==> src/rtl/cache_fill_pkg.sv <==
// Purpose: shared types and constants for the data-cache miss/fill state machine.
// Latency: n/a (declarations only).
// Backpressure: n/a.
package cache_fill_pkg;

  localparam int WORDS_PER_BLOCK   = 8;
  localparam int BLOCK_OFFSET_BITS = 4;  // byte offset within a 16-byte block
  localparam int WORD_IDX_BITS     = 3;  // word index within a block

  typedef enum logic [1:0] {
    IDLE = 2'd0,
    FILL = 2'd1,
    META = 2'd2
  } fill_state_e;

endpackage

==> src/rtl/cache_fill_fsm_word_counter.sv <==
// Purpose: small wrapping word counter with synchronous clear, enable and terminal-count flag.
// Latency: count updates on the clock edge after clr/en; tc is combinational from the count.
// Backpressure: none; counts only when en is high.
//
// Ports: clk, rst_n (async active-low), clr (clear to 0, wins over en), en (increment),
//        cnt (current count), tc (count is all ones, i.e. next increment wraps).
module fill_word_counter #(
  parameter int W = 3
) (
  input  logic         clk,
  input  logic         rst_n,
  input  logic         clr,
  input  logic         en,
  output logic [W-1:0] cnt,
  output logic         tc
);

  logic [W-1:0] cnt_q;
  logic [W-1:0] cnt_d;

  always_comb begin
    cnt_d = cnt_q;
    if (clr) begin
      cnt_d = '0;
    end else if (en) begin
      cnt_d = cnt_q + W'(1);
    end
  end

  always_ff @(posedge clk or negedge rst_n) begin
    if (!rst_n) begin
      cnt_q <= '0;
    end else begin
      cnt_q <= cnt_d;
    end
  end

  assign cnt = cnt_q;
  assign tc  = &cnt_q;

endmodule

==> src/rtl/cache_fill_fsm.sv <==
// Purpose: miss handler for the 2-way data cache; fetches a 16-byte block as 8 words, writes them, then updates metadata.
// Latency: requests in the 8 cycles after the miss; tag write one cycle after the 8th returned word; idle the cycle after.
// Backpressure: fsm_busy stalls the pipeline for the whole fill; returns are counted, so memory may insert any gaps.
//
// Ports: clk, rst_n (async active-low); miss_detected/miss_address from the cache;
//        mem_en/mem_addr requests and memory_data_valid/memory_data returns to/from memory;
//        write_data_array/write_tag_array/cache_addr/cache_data to the cache arrays; fsm_busy stall.
// Optional: define CACHE_FILL_STATS_EN to add miss_count (saturating count of accepted misses).
module cache_fill_fsm
  import cache_fill_pkg::*;
#(
  parameter int ADDR_W = 16,
  parameter int DATA_W = 16,
  parameter int WORDS  = WORDS_PER_BLOCK
) (
  input  logic              clk,
  input  logic              rst_n,
  input  logic              miss_detected,
  input  logic [ADDR_W-1:0] miss_address,
  output logic              fsm_busy,
  output logic              mem_en,
  output logic [ADDR_W-1:0] mem_addr,
  input  logic              memory_data_valid,
  input  logic [DATA_W-1:0] memory_data,
  output logic              write_data_array,
  output logic              write_tag_array,
  output logic [ADDR_W-1:0] cache_addr,
  output logic [DATA_W-1:0] cache_data
`ifdef CACHE_FILL_STATS_EN
  ,
  output logic [15:0]       miss_count
`endif
);

  localparam int IDX_BITS = $clog2(WORDS);
  localparam int OFF_BITS = IDX_BITS + 1;  // 16-bit words: word index sits above byte bit 0

  fill_state_e       state_q, state_d;
  logic [ADDR_W-1:0] base_q, base_d;
  logic              req_done_q, req_done_d;

  logic                cnt_clr;
  logic                req_en;
  logic                ret_en;
  logic [IDX_BITS-1:0] req_cnt;
  logic [IDX_BITS-1:0] ret_cnt;
  logic                req_tc;
  logic                ret_tc;

  // Byte offset of the missing access is irrelevant: the whole block is fetched.
  logic unused_offset;
  assign unused_offset = ^miss_address[OFF_BITS-1:0];

  fill_word_counter #(.W(IDX_BITS)) u_req_cnt (
    .clk   (clk),
    .rst_n (rst_n),
    .clr   (cnt_clr),
    .en    (req_en),
    .cnt   (req_cnt),
    .tc    (req_tc)
  );

  fill_word_counter #(.W(IDX_BITS)) u_ret_cnt (
    .clk   (clk),
    .rst_n (rst_n),
    .clr   (cnt_clr),
    .en    (ret_en),
    .cnt   (ret_cnt),
    .tc    (ret_tc)
  );

  always_comb begin
    state_d          = state_q;
    base_d           = base_q;
    req_done_d       = req_done_q;
    cnt_clr          = 1'b0;
    req_en           = 1'b0;
    ret_en           = 1'b0;
    fsm_busy         = 1'b0;
    mem_en           = 1'b0;
    mem_addr         = '0;
    write_data_array = 1'b0;
    write_tag_array  = 1'b0;
    cache_addr       = '0;

    case (state_q)
      IDLE: begin
        // Stall must begin in the miss cycle itself, before the state register moves.
        fsm_busy = miss_detected;
        if (miss_detected) begin
          base_d     = {miss_address[ADDR_W-1:OFF_BITS], {OFF_BITS{1'b0}}};
          cnt_clr    = 1'b1;
          req_done_d = 1'b0;
          state_d    = FILL;
        end
      end

      FILL: begin
        fsm_busy = 1'b1;
        // Requests stop after eight; the done flag keeps the wrapped counter parked at 0.
        if (!req_done_q) begin
          mem_en   = 1'b1;
          mem_addr = base_q | {{(ADDR_W-OFF_BITS){1'b0}}, req_cnt, 1'b0};
          req_en   = 1'b1;
          if (req_tc) begin
            req_done_d = 1'b1;
          end
        end
        // Returns arrive in request order, so the return count is the word index.
        if (memory_data_valid) begin
          write_data_array = 1'b1;
          cache_addr       = base_q | {{(ADDR_W-OFF_BITS){1'b0}}, ret_cnt, 1'b0};
          ret_en           = 1'b1;
          if (ret_tc) begin
            state_d = META;
          end
        end
      end

      META: begin
        fsm_busy        = 1'b1;
        write_tag_array = 1'b1;
        cache_addr      = base_q;
        state_d         = IDLE;
      end

      default: begin
        state_d = IDLE;
      end
    endcase
  end

  assign cache_data = memory_data;

  always_ff @(posedge clk or negedge rst_n) begin
    if (!rst_n) begin
      state_q    <= IDLE;
      base_q     <= '0;
      req_done_q <= 1'b0;
    end else begin
      state_q    <= state_d;
      base_q     <= base_d;
      req_done_q <= req_done_d;
    end
  end

`ifdef CACHE_FILL_STATS_EN
  logic [15:0] miss_count_q, miss_count_d;

  always_comb begin
    miss_count_d = miss_count_q;
    if ((state_q == IDLE) && miss_detected && (miss_count_q != 16'hFFFF)) begin
      miss_count_d = miss_count_q + 16'd1;
    end
  end

  always_ff @(posedge clk or negedge rst_n) begin
    if (!rst_n) begin
      miss_count_q <= '0;
    end else begin
      miss_count_q <= miss_count_d;
    end
  end

  assign miss_count = miss_count_q;
`endif

endmodule

==> config.mk <==
export PLATFORM = asap7
export DESIGN_NAME = cache_fill_fsm
export DESIGN_NICKNAME = d
export VERILOG_FILES = /design/src/rtl/cache_fill_pkg.sv /design/src/rtl/cache_fill_fsm_word_counter.sv /design/src/rtl/cache_fill_fsm.sv
export SDC_FILE = /design/constraint.sdc
export NUM_CORES = 1
export LEC_CHECK = 0
export BUFFER_PORTS_ARGS = -buffer_cell BUFx4_ASAP7_75t_R
export CORE_MARGIN = 0.5
export CORE_UTILIZATION = 49
export CORNER = BC
export DETAILED_ROUTE_END_ITERATION = 6
export PLACE_DENSITY = 0.87
export SLEW_MARGIN = 5
export SYNTH_ARGS = -nofsm -noshare
export SYNTH_HDL_FRONTEND = slang
export SYNTH_SLANG_ARGS = --single-unit
==> constraint.sdc <==
# times in ps, capacitances in fF
create_clock -name clk -period 340 [get_ports clk]
set_clock_uncertainty 10 [all_clocks]
set_input_delay 17 -clock clk [delete_from_list [all_inputs] [get_ports clk]]
set_output_delay 17 -clock clk [all_outputs]
set_load 1 [all_outputs]
Word level (Yosys, flattened, before mapping) --
Cells that the tools add are included.
Word-level totals: register bits 21, logic and storage cells 48
Cells by class: add/sub/neg operators 2, eq/ne operators 5, muxes and demuxes 24, bitwise operators 2, reduce and logical (&&, ||, !) cells 10
Operators by type and width (count):
- $mux 16 | 3
- $or 16x4->16 | 2
- $pmux 16 s2 | 1
- $mux 3 | 4
- $mux 1 | 10
- $reduce_and 3->1 | 3
- $add 3x1->3 const B | 2
- $mux 2 | 3
- $ne 2x2->1 const B | 3
- $reduce_bool 2->1 | 3
- $pmux 1 s2 | 2
- $pmux 2 s2 | 1
- $reduce_and 2->1 | 2
- $eq 2x1->1 const B | 1
- $eq 2x2->1 const B | 1
- $logic_not 2->1 | 1
- $reduce_or 2->1 | 1

Logic depth before layout (Yosys ltp) --
Gate-level depths: netlist of run 1.
depth after elaboration 4, depth in mapped cells 6, gate-level depth less buffers 4

By module --
From an unflattened synthesis of run 1, not the netlist that was laid out.
Unflattened totals: cell total of the unflattened synthesis 157, area total of the unflattened synthesis 19.741 um^2
By module, submodules not included:
- cache_fill_fsm | instances 1, cells an instance 121, area an instance 14.784 um^2, seq. area each 5.686 um^2
- fill_word_counter | instances 2, cells an instance 18, area an instance 2.479 um^2, seq. area each 1.137 um^2

Worst setup path after synthesis of run 1 --
No wires, ideal clock.
kind register -> output, from register state_q[1], to output cache_addr[11], arrival 151.1 ps, required time 313.0 ps, path slack 161.9 ps, stages on the path, launching flop included 7, path buffers 2, path through DFFASRHQNx1 -> INVx4 -> OR3x1 -> BUFx6f -> OA21x2 -> BUFx12f -> NOR2x2
Between the ends: cells in the longest elaborated chain, start to end 2, elaborated cells on any way between the ends 3, those cells by class eq/ne (2); mux (1)
RTL lines:
- from (decl) | RTL line cache_fill_fsm.sv:38 | fill_state_e state_q, state_d;
- from (signal assigned) | RTL line cache_fill_fsm.sv:141 | state_q <= state_d;
- $eq 2x2->1 or $eq 2x1->1 (tied branches) | RTL line cache_fill_fsm.sv:86 | case (state_q)
- $pmux 16 s2 * | RTL line cache_fill_fsm.sv:86
- to (decl) | RTL line cache_fill_fsm.sv:27 | output logic [ADDR_W-1:0] cache_addr,
Every way passes the cells marked *; elsewhere a longest branch is shown, timed or not.

Final worst setup path of run 1 --
from register state_q[1], to output cache_addr[15]
Same word-level chain as after synthesis.

==> out/qor.yml, run 1 <==
outcome:
  status: "finished clean"
logic_synthesis:
  synthFlopType: "DFFASRHQNx1"
  synth_cell_types: 26
  postSynthCellCount: 141
  yosysTopAreaCell: "DFFASRHQNx1"
  yosys-top-cells-area: "DFFASRHQNx1 (42%), NOR2x1 (15%), NOR2x2 (7.7%)"
  ys_async_sr_fraction: 1.00
  ys_seq_elements: 21
  synth.most_common_cell: "NOR2x1"
  netlist_area_um2: 19.0
  synth.avg_cell_area_um2: 0.135
  synth.top_cell.area_share: 0.419
  synth.top_cells.by_count: "NOR2x1 (32), DFFASRHQNx1 (21), BUFx2 (19), AO21x1 (13), NOR2x2 (10)"
  synth-seq-area-share: 0.419
  ys.warnings.count: 1
hold_path:
  min_to: "base_q[10]"
  hold_path_class: "in2reg"
  min-delay-start: "miss_address[10]"
  whs_path_depth: 3
route:
  via_per_inst: 5.41
  via_count: 1369
  drt_first_iter_violations: 20
  ant_nets: 0
  drc: 0
  wirelength_um: 371
  wl_per_cell_um: 1.47
  dr.pass1.iters: 2
power:
  power_switching_uw: 253
  internal-power_uw: 400
  peakVddDrop_v: 0.00669
  pwr_density_cell_nw_per_um2: 25400
  power_frac_seq: 0.345
  p_sw_frac: 0.387
  p_leak_uw: 0.0130
  p_clk_frac: 0.065
  finalPower_uw: 653
  p_comb_frac: 0.589
worst_setup_path:
  cp_max_fo: 12
  cp-start-kind: "flop"
  rrSetupSlack_ps: 130
  timing.rr.start: "state_q[0]"
  critPathRequiredTime_ps: 313
  arrival_ps: 239
  crit_type: "reg2out"
  end_kind: "output pin"
  reg2reg_to: "base_q[5]"
  r2r_cells: 3
global_route:
  grt_use_m3: 0.187
  grt_pass1_wl_um: 598
  grtUsageTotal: 0.0915
  grt_util_m4: 0.0337
  grt_max_degree: 26
  grt_overflow: 0
  top_usage_layer: "M2"
  grt_pass1_vias: 1352
  m2_usage: 0.187
finish:
  seq_area_um2: 7.96
  area_delta_synth_final_pct: 35.4
  diodes: 0
  multi_input_area_um2: 8.27
  fin_nets: 246
  num-fill-cells: 204
  drive_gt1_frac: 0.459
sta:
  finalSetupTns_ps: 0
  worst_pin_slew_ps: 164
  maxSlewHeadroom: 0.488
  hold_viol: 0
  min_period_ps: 266
  slew_violations: 0
  setup_viol: 0
  final.period_utilization: 0.781
  rsz0062_at_grt: "no"
  max_freq_mhz: 3770
clock_network:
  ctsResizeCount: 0
  cts_tree: "done"
  clock_latency_ps: 34
  cts_root_buf: "BUFx2"
  ctsHoldBuffers: 16
  cts.reportedPaths.clkPinSlew_ps: 25
  cts_max_level: 1
  cts_max_path_buffers: 2
  cts_setup_buffers: 0
  clkSinkCount: 21
  cts_buffers: 3
run:
  cap_violations: 0
floorplan:
  die_h_um: 7.23
  pin_count: 88
  rows: 22
  core_area_um2: 36.6
  dieArea_um2: 52.2
  die_w_um: 7.23
  start_util: 0.520
placed_design:
  place_congestion: 0.502
  dpl.hpwl_um: 279
  portBuffers: 49
-- layout by cell type, fill, tap and decap left out --
cell	instances
OR5x1	2
INVx1	7
OR2x2	1
NAND2x1	2
AND4x1	1
INVx4	1
BUFx4	49
AND2x2	5
BUFx2	24
OA21x2	3
TIELOx1	2
TIEHIx1	21
OAI21x1	1
DFFASRHQNx1	21
OR4x1	1
AND3x1	4
INVx2	1
XNOR2x1	1
XOR2x2	2
NOR2x2	10
OR3x1	4
AO21x1	13
NOR2x1	32
AOI21x1	1
-- final cells by class --
type                       count  share of cell area
sequential                    21               0.310
multi-input combinational     83               0.321
tap                           44              0.0499
inverter                       9              0.0176
clock buffer                   4              0.0113
tie                           23              0.0391
timing repair buffer          69               0.251
-- per-stage QoR --
step                instance area (um2)   util  hold WS (ps)  instances  setup slack [ps]
floorplan                          19.9      -         -9.90        162               162
global placement                   24.0  0.656          16.3        229               117
detailed placement                 24.0  0.656          16.2        229               116
CTS                                25.4  0.695        0.0871        249              74.4
global route                       25.7  0.703         0.172        253              63.8
finish                             25.7  0.703         0.966        253              74.5
-- worst max-delay path by stage --
stage | start | endpoint | slack, ps | depth (start not counted)
2_1_floorplan | state_q[1] | cache_addr[11] | 162 | 6
3_3_place_gp | state_q[1] | cache_addr[15] | 117 | 5
3_5_place_dp | state_q[1] | cache_addr[15] | 116 | 5
4_1_cts | state_q[1] | cache_addr[15] | 74 | 5
5_1_grt | state_q[1] | cache_addr[15] | 64 | 5
6_report | state_q[1] | cache_addr[15] | 74 | 5
-- registers in the layout, summed over array words and instances (netlist names) --
| register | flops |
|---|---|
| state_q | 2 |
| u_req_cnt.cnt | 3 |
| u_ret_cnt.cnt | 3 |
| req_done_q | 1 |
| base_q | 12 |
-- critical path: stages, from the launching register on --
cell         delay (ps)
DFFASRHQNx1          63
INVx4                14
OR3x1                32
OA21x2               56
NOR2x1               14
BUFx4                22
-- metal layers --
metal  up-vias  routed length, um
M7           -                  0
M6           0                  0
M5           2                 23
M4          55                 41
M3          92                184
M2         688                121
M1         532                  -
-- cell families (layout without fill, tap and decap cells) --
family          count (synthesis)  after routing  synth area share
simple gates                   62             62             0.321
other cells                     2             23           0.00460
flops                          21             21             0.419
xor+xnor                        3              3            0.0261
compound gates                 18             18            0.0883
buf+inv                        35             82             0.141
-- power groups by stage --
stage	Clock, uW	Combinational, uW	Sequential (uW)
after floorplan	0	269	222
after global placement	0	374	227
after detailed placement	0	381	229
after CTS	43.6	386	226
after global routing	46.3	401	230
final	42.6	385	226
Note: power is estimated with default switching activity, not from simulation.
==> inputs of run 2 (changes only) <==
CORE_UTILIZATION = 41   (was 49)
PLACE_DENSITY = 0.78   (was 0.87)
clock period = 230 ps   (was 340 ps; I/O delays follow)
==> out/qor.yml, run 2 (synthesis gave the netlist of run 1 again) <==
floorplan:
  core_area_um2: 45.6
  die_w_um: 7.81
  die_h_um: 7.81
  start_util: 0.417
  rows: 25
  dieArea_um2: 60.9
  pin_count: 88
sta:
  min_period_ps: 218
  slew_violations: 0
  setup_viol: 0
  holdWs_ps: -0.241
  maxSlewHeadroom: 0.788
  worst_pin_slew_ps: 67.8
  final.period_utilization: 0.947
  worst_slack_ps: 12.3
  rsz0062_at_grt: "no"
  hold_viol: 2
  finalSetupTns_ps: 0
  max_freq_mhz: 4590
outcome:
  status: "finished with violations"
  violations: "negative hold slack"
global_route:
  grt_pass1_wl_um: 566
  grt_max_degree: 23
  grtUsageTotal: 0.0728
  grt_pass1_vias: 1388
  grt_overflow: 0
route:
  via_per_inst: 5.15
  dr.pass1.iters: 2
  wirelength_um: 333
  wl_per_cell_um: 1.22
  via_count: 1402
  ant_nets: 0
  drt_first_iter_violations: 4
  drc: 0
worst_setup_path:
  reg2reg_to: "base_q[14]"
  rrSetupSlack_ps: 45
  crit_type: "reg2out"
  end_kind: "output pin"
  cp_max_fo: 13
  r2r_cells: 4
  slowest_stage: "DFFASRHQNx1"
  critPathRequiredTime_ps: 209
  arrival_ps: 196
  timing.rr.start: "state_q[1]"
  slowest_delay_ps: 63
  cp-start-kind: "flop"
  worstPathCellList: "OR3x1 -> BUFx6f -> NOR2x1 -> BUFx4"
clock_network:
  clock_latency_ps: 34
  cts_max_level: 1
  clkSinkCount: 21
  cts_root_buf: "BUFx2"
  cts_buffers: 3
  cts_tree: "done"
  cts.reportedPaths.clkPinSlew_ps: 27
  cts_max_path_buffers: 2
finish:
  largest_reg_flops: 12
  area_delta_synth_final_pct: 42.4
  multi_input_area_um2: 8.27
  final_cell_mix: "BUFx4 (49), NOR2x1 (32), BUFx2 (31), DFFASRHQNx1 (21), TIEHIx1 (21)"
  final_common_cell: "BUFx4"
  drive_gt1_frac: 0.491
  fin_nets: 259
  diodes: 0
  finalInstanceArea_um2: 27.0
  num-fill-cells: 258
  regMostFlops: "base_q"
  seq_area_um2: 7.96
placed_design:
  place_congestion: 0.491
  dpl_cell_area_um2: 24.5
  place_ws_ps: 32.7
  dpl.hpwl_um: 247
  portBuffers: 49
run:
  cap_violations: 0
power:
  peakVddDrop_v: 0.00601
  p_leak_uw: 0.0139
  pwr_density_cell_nw_per_um2: 36300
hold_path:
  hold_path_class: "in2async"
[run 2: cell type report]
cell class / count / area share
Tie cell: 23 / 0.0372
Tap cell: 50 / 0.0539
Sequential cell: 21 / 0.294
Clock buffer: 4 / 0.0108
Inverter: 9 / 0.0167
Timing Repair Buffer: 82 / 0.281
Multi-Input combinational cell: 83 / 0.306
[run 2: how the worst max path moves through the flow]
stage | start | end | slack, ps | depth (start not counted)
after floorplan | state_q[1] | cache_addr[11] | 57 | 6
after global placement | state_q[1] | cache_addr[10] | 33 | 5
after detailed placement | state_q[1] | cache_addr[10] | 33 | 5
after CTS | state_q[1] | mem_addr[11] | 7 | 5
after global routing | state_q[0] | mem_addr[9] | 6 | 4
final | state_q[0] | mem_addr[11] | 12 | 4
[run 2: report_power, final]
group | internal [uW] | switching, uW | total (uW) | leakage (uW)
Sequential | 231 | 102 | 333 | 0.00242
Combinational | 352 | 233 | 584 | 0.0113
Clock | 23.3 | 41.7 | 65.0 | 0.000174
[run 2: critical path, delay by kind of cell (launching register included)]
kind	cells	cell delay, ps
DFF	1	63
and+or+nand+nor	2	51
buffers and inverters	2	43
[run 2: per-layer routing]
layer | GRT usage | wire length (um)
M2 | 0.150 | 112
M3 | 0.159 | 171
M4 | 0.0176 | 30
M5 | 0.0213 | 17
M6 | 0.00604 | 0
M7 | 0 | 0
[run 2: stage by stage]
step | util | total power (uW) | std cells
floorplan | - | 726 | 162
global placement | 0.537 | 903 | 238
detailed placement | 0.537 | 907 | 238
CTS | 0.592 | 989 | 271
global route | 0.594 | 1020 | 272
finish | 0.594 | 982 | 272
[run 2: repair_timing]
action | in CTS | in global routing
hold buffers | 27 | 0
setup buffers | 2 | 1
hold endpoints to repair | 34 | 0
endpoints found under the setup margin | 12 | 1
resized for setup | 0 | 0
==> inputs of run 3 (changes only) <==
BUFFER_PORTS_ARGS = not set   (was -buffer_cell BUFx4_ASAP7_75t_R)
CORE_UTILIZATION = 52   (was 41)
DONT_BUFFER_PORTS = 1   (was not set)
PLACE_DENSITY = 0.72   (was 0.78)
==> out/qor.yml, run 3 (synthesis gave the netlist of run 1 again) <==
route:
  via_count: 1375
  via_per_inst: 5.73
  wirelength_um: 365
  dr.pass1.iters: 2
  ant_nets: 0
  drc: 0
  drt_first_iter_violations: 16
  routed-wl-m4_um: 27
  route.m3.wl_um: 199
  wl_per_cell_um: 1.52
  wl_m2_um: 116
finish:
  final_cell_mix: "BUFx2 (48), NOR2x1 (32), DFFASRHQNx1 (21), TIEHIx1 (21), AO21x1 (13)"
  largest_reg_flops: 12
  drive_gt1_frac: 0.423
  final_util: 0.668
  regMostFlops: "base_q"
  diodes: 0
  final_common_cell: "BUFx2"
  area_delta_synth_final_pct: 25.2
  num-fill-cells: 209
  fin_nets: 233
worst_setup_path:
  cp-start-kind: "flop"
  rrSetupSlack_ps: 46
  crit_type: "reg2out"
  arrival_ps: 193
  cp_max_fo: 13
  critPathRequiredTime_ps: 209
  end_kind: "output pin"
global_route:
  grt_max_degree: 26
  grt_overflow: 0
  grt_pass1_wl_um: 575
  grtUsageTotal: 0.0917
  grt_pass1_vias: 1350
power:
  p_comb_frac: 0.535
  power_frac_seq: 0.367
  p_sw_frac: 0.413
  finalPower_uw: 912
  power_switching_uw: 377
  p_clk_frac: 0.099
  internal-power_uw: 536
  p_leak_uw: 0.0113
  peakVddDrop_v: 0.0101
  pwr_density_cell_nw_per_um2: 38400
sta:
  finalSetupTns_ps: 0
  hold_viol: 0
  max_freq_mhz: 4660
  final.period_utilization: 0.932
  setup_viol: 0
  rsz0062_at_grt: "no"
  min_period_ps: 214
  slew_violations: 0
  maxSlewHeadroom: 0.776
  worst_pin_slew_ps: 71.6
placed_design:
  portBuffers: 0
  place_congestion: 0.520
  dpl.hpwl_um: 222
clock_network:
  cts_tree: "done"
  clock_latency_ps: 35
  cts_max_path_buffers: 2
  cts_root_buf: "BUFx2"
  clkSinkCount: 21
  cts.reportedPaths.clkPinSlew_ps: 28
  ctsResizeCount: 0
  cts_buffers: 3
  cts_max_level: 1
floorplan:
  pin_count: 88
  start_util: 0.534
  die_w_um: 7.04
  rows: 22
  core_area_um2: 35.6
  die_h_um: 7.04
  dieArea_um2: 49.6
hold_path:
  hold_path_class: "in2reg"
run:
  cap_violations: 0
outcome:
  status: "finished clean"
==> run 3: cell types whose count changed in the layout (fill, tap and decap cells not counted), sizes merged <==
cell,previous run,this run
BUF,86,60
==> run 3: layout make-up <==
| cell class | count | area [um2] | share of cell area |
|---|---|---|---|
| Multi-Input combinational cell | 83 | 8.27 | 0.348 |
| Sequential cell | 21 | 7.96 | 0.335 |
| Timing Repair Buffer | 56 | 4.36 | 0.183 |
| Tap cell | 44 | 1.28 | 0.0540 |
| Tie cell | 23 | 1.01 | 0.0423 |
| Clock buffer | 4 | 0.452 | 0.0190 |
| Inverter | 9 | 0.452 | 0.0190 |
==> run 3: power groups by stage <==
stage / clock [uW] / sequential, uW / combinational [uW]
global placement: 0 / 336 / 382
finish: 90.3 / 334 / 488
global route: 94.9 / 340 / 508
floorplan: 0 / 328 / 397
CTS: 90.1 / 334 / 453
detailed placement: 0 / 338 / 388
==> run 3: worst paths after layout <==
check / end / from / cells past startpoint
max reg2reg: base_q[4] / state_q[0] / 5
min reg2reg: req_done_q / req_done_q / 1
min in group asynchronous: base_q[7] / rst_n / 4
max: mem_addr[9] / state_q[1] / 4
min: base_q[5] / miss_address[5] / 4
max in group asynchronous: u_ret_cnt.cnt[1] / rst_n / 4
==> run 3: timing repair <==
item,in CTS,in global routing
setup endpoints to repair,0,1
setup buffers,0,8
hold buffers,44,1
hold endpoints to repair,35,1
==> run 3: stage by stage <==
stage	setup slack, ps	cells	hold WS [ps]	cell area [um2]
final	15.6	240	0.508	23.8
after global routing	9.38	240	0.0118	23.8
after detailed placement	49.8	183	-15.0	19.2
after CTS	8.51	231	0.00513	22.9
after floorplan	57.4	162	-15.4	19.9
after global placement	50.9	183	-15.1	19.2
==> run 3: per-layer routing <==
metal / up-vias / part of all wire / GRT usage
M5: 8 / 0.058 / 0.0404
M2: 721 / 0.32 / 0.176
M7: - / 0 / 0
M1: 507 / - / -
M4: 54 / 0.074 / 0.0321
M6: 0 / 0.0027 / 0.00852
M3: 85 / 0.55 / 0.195
==> run 3: worst max-delay path: stages (launching register included) <==
cell	delay (ps)
DFFASRHQNx1	62
INVx4	12
OR3x1	34
BUFx3	30
NOR2x1	14
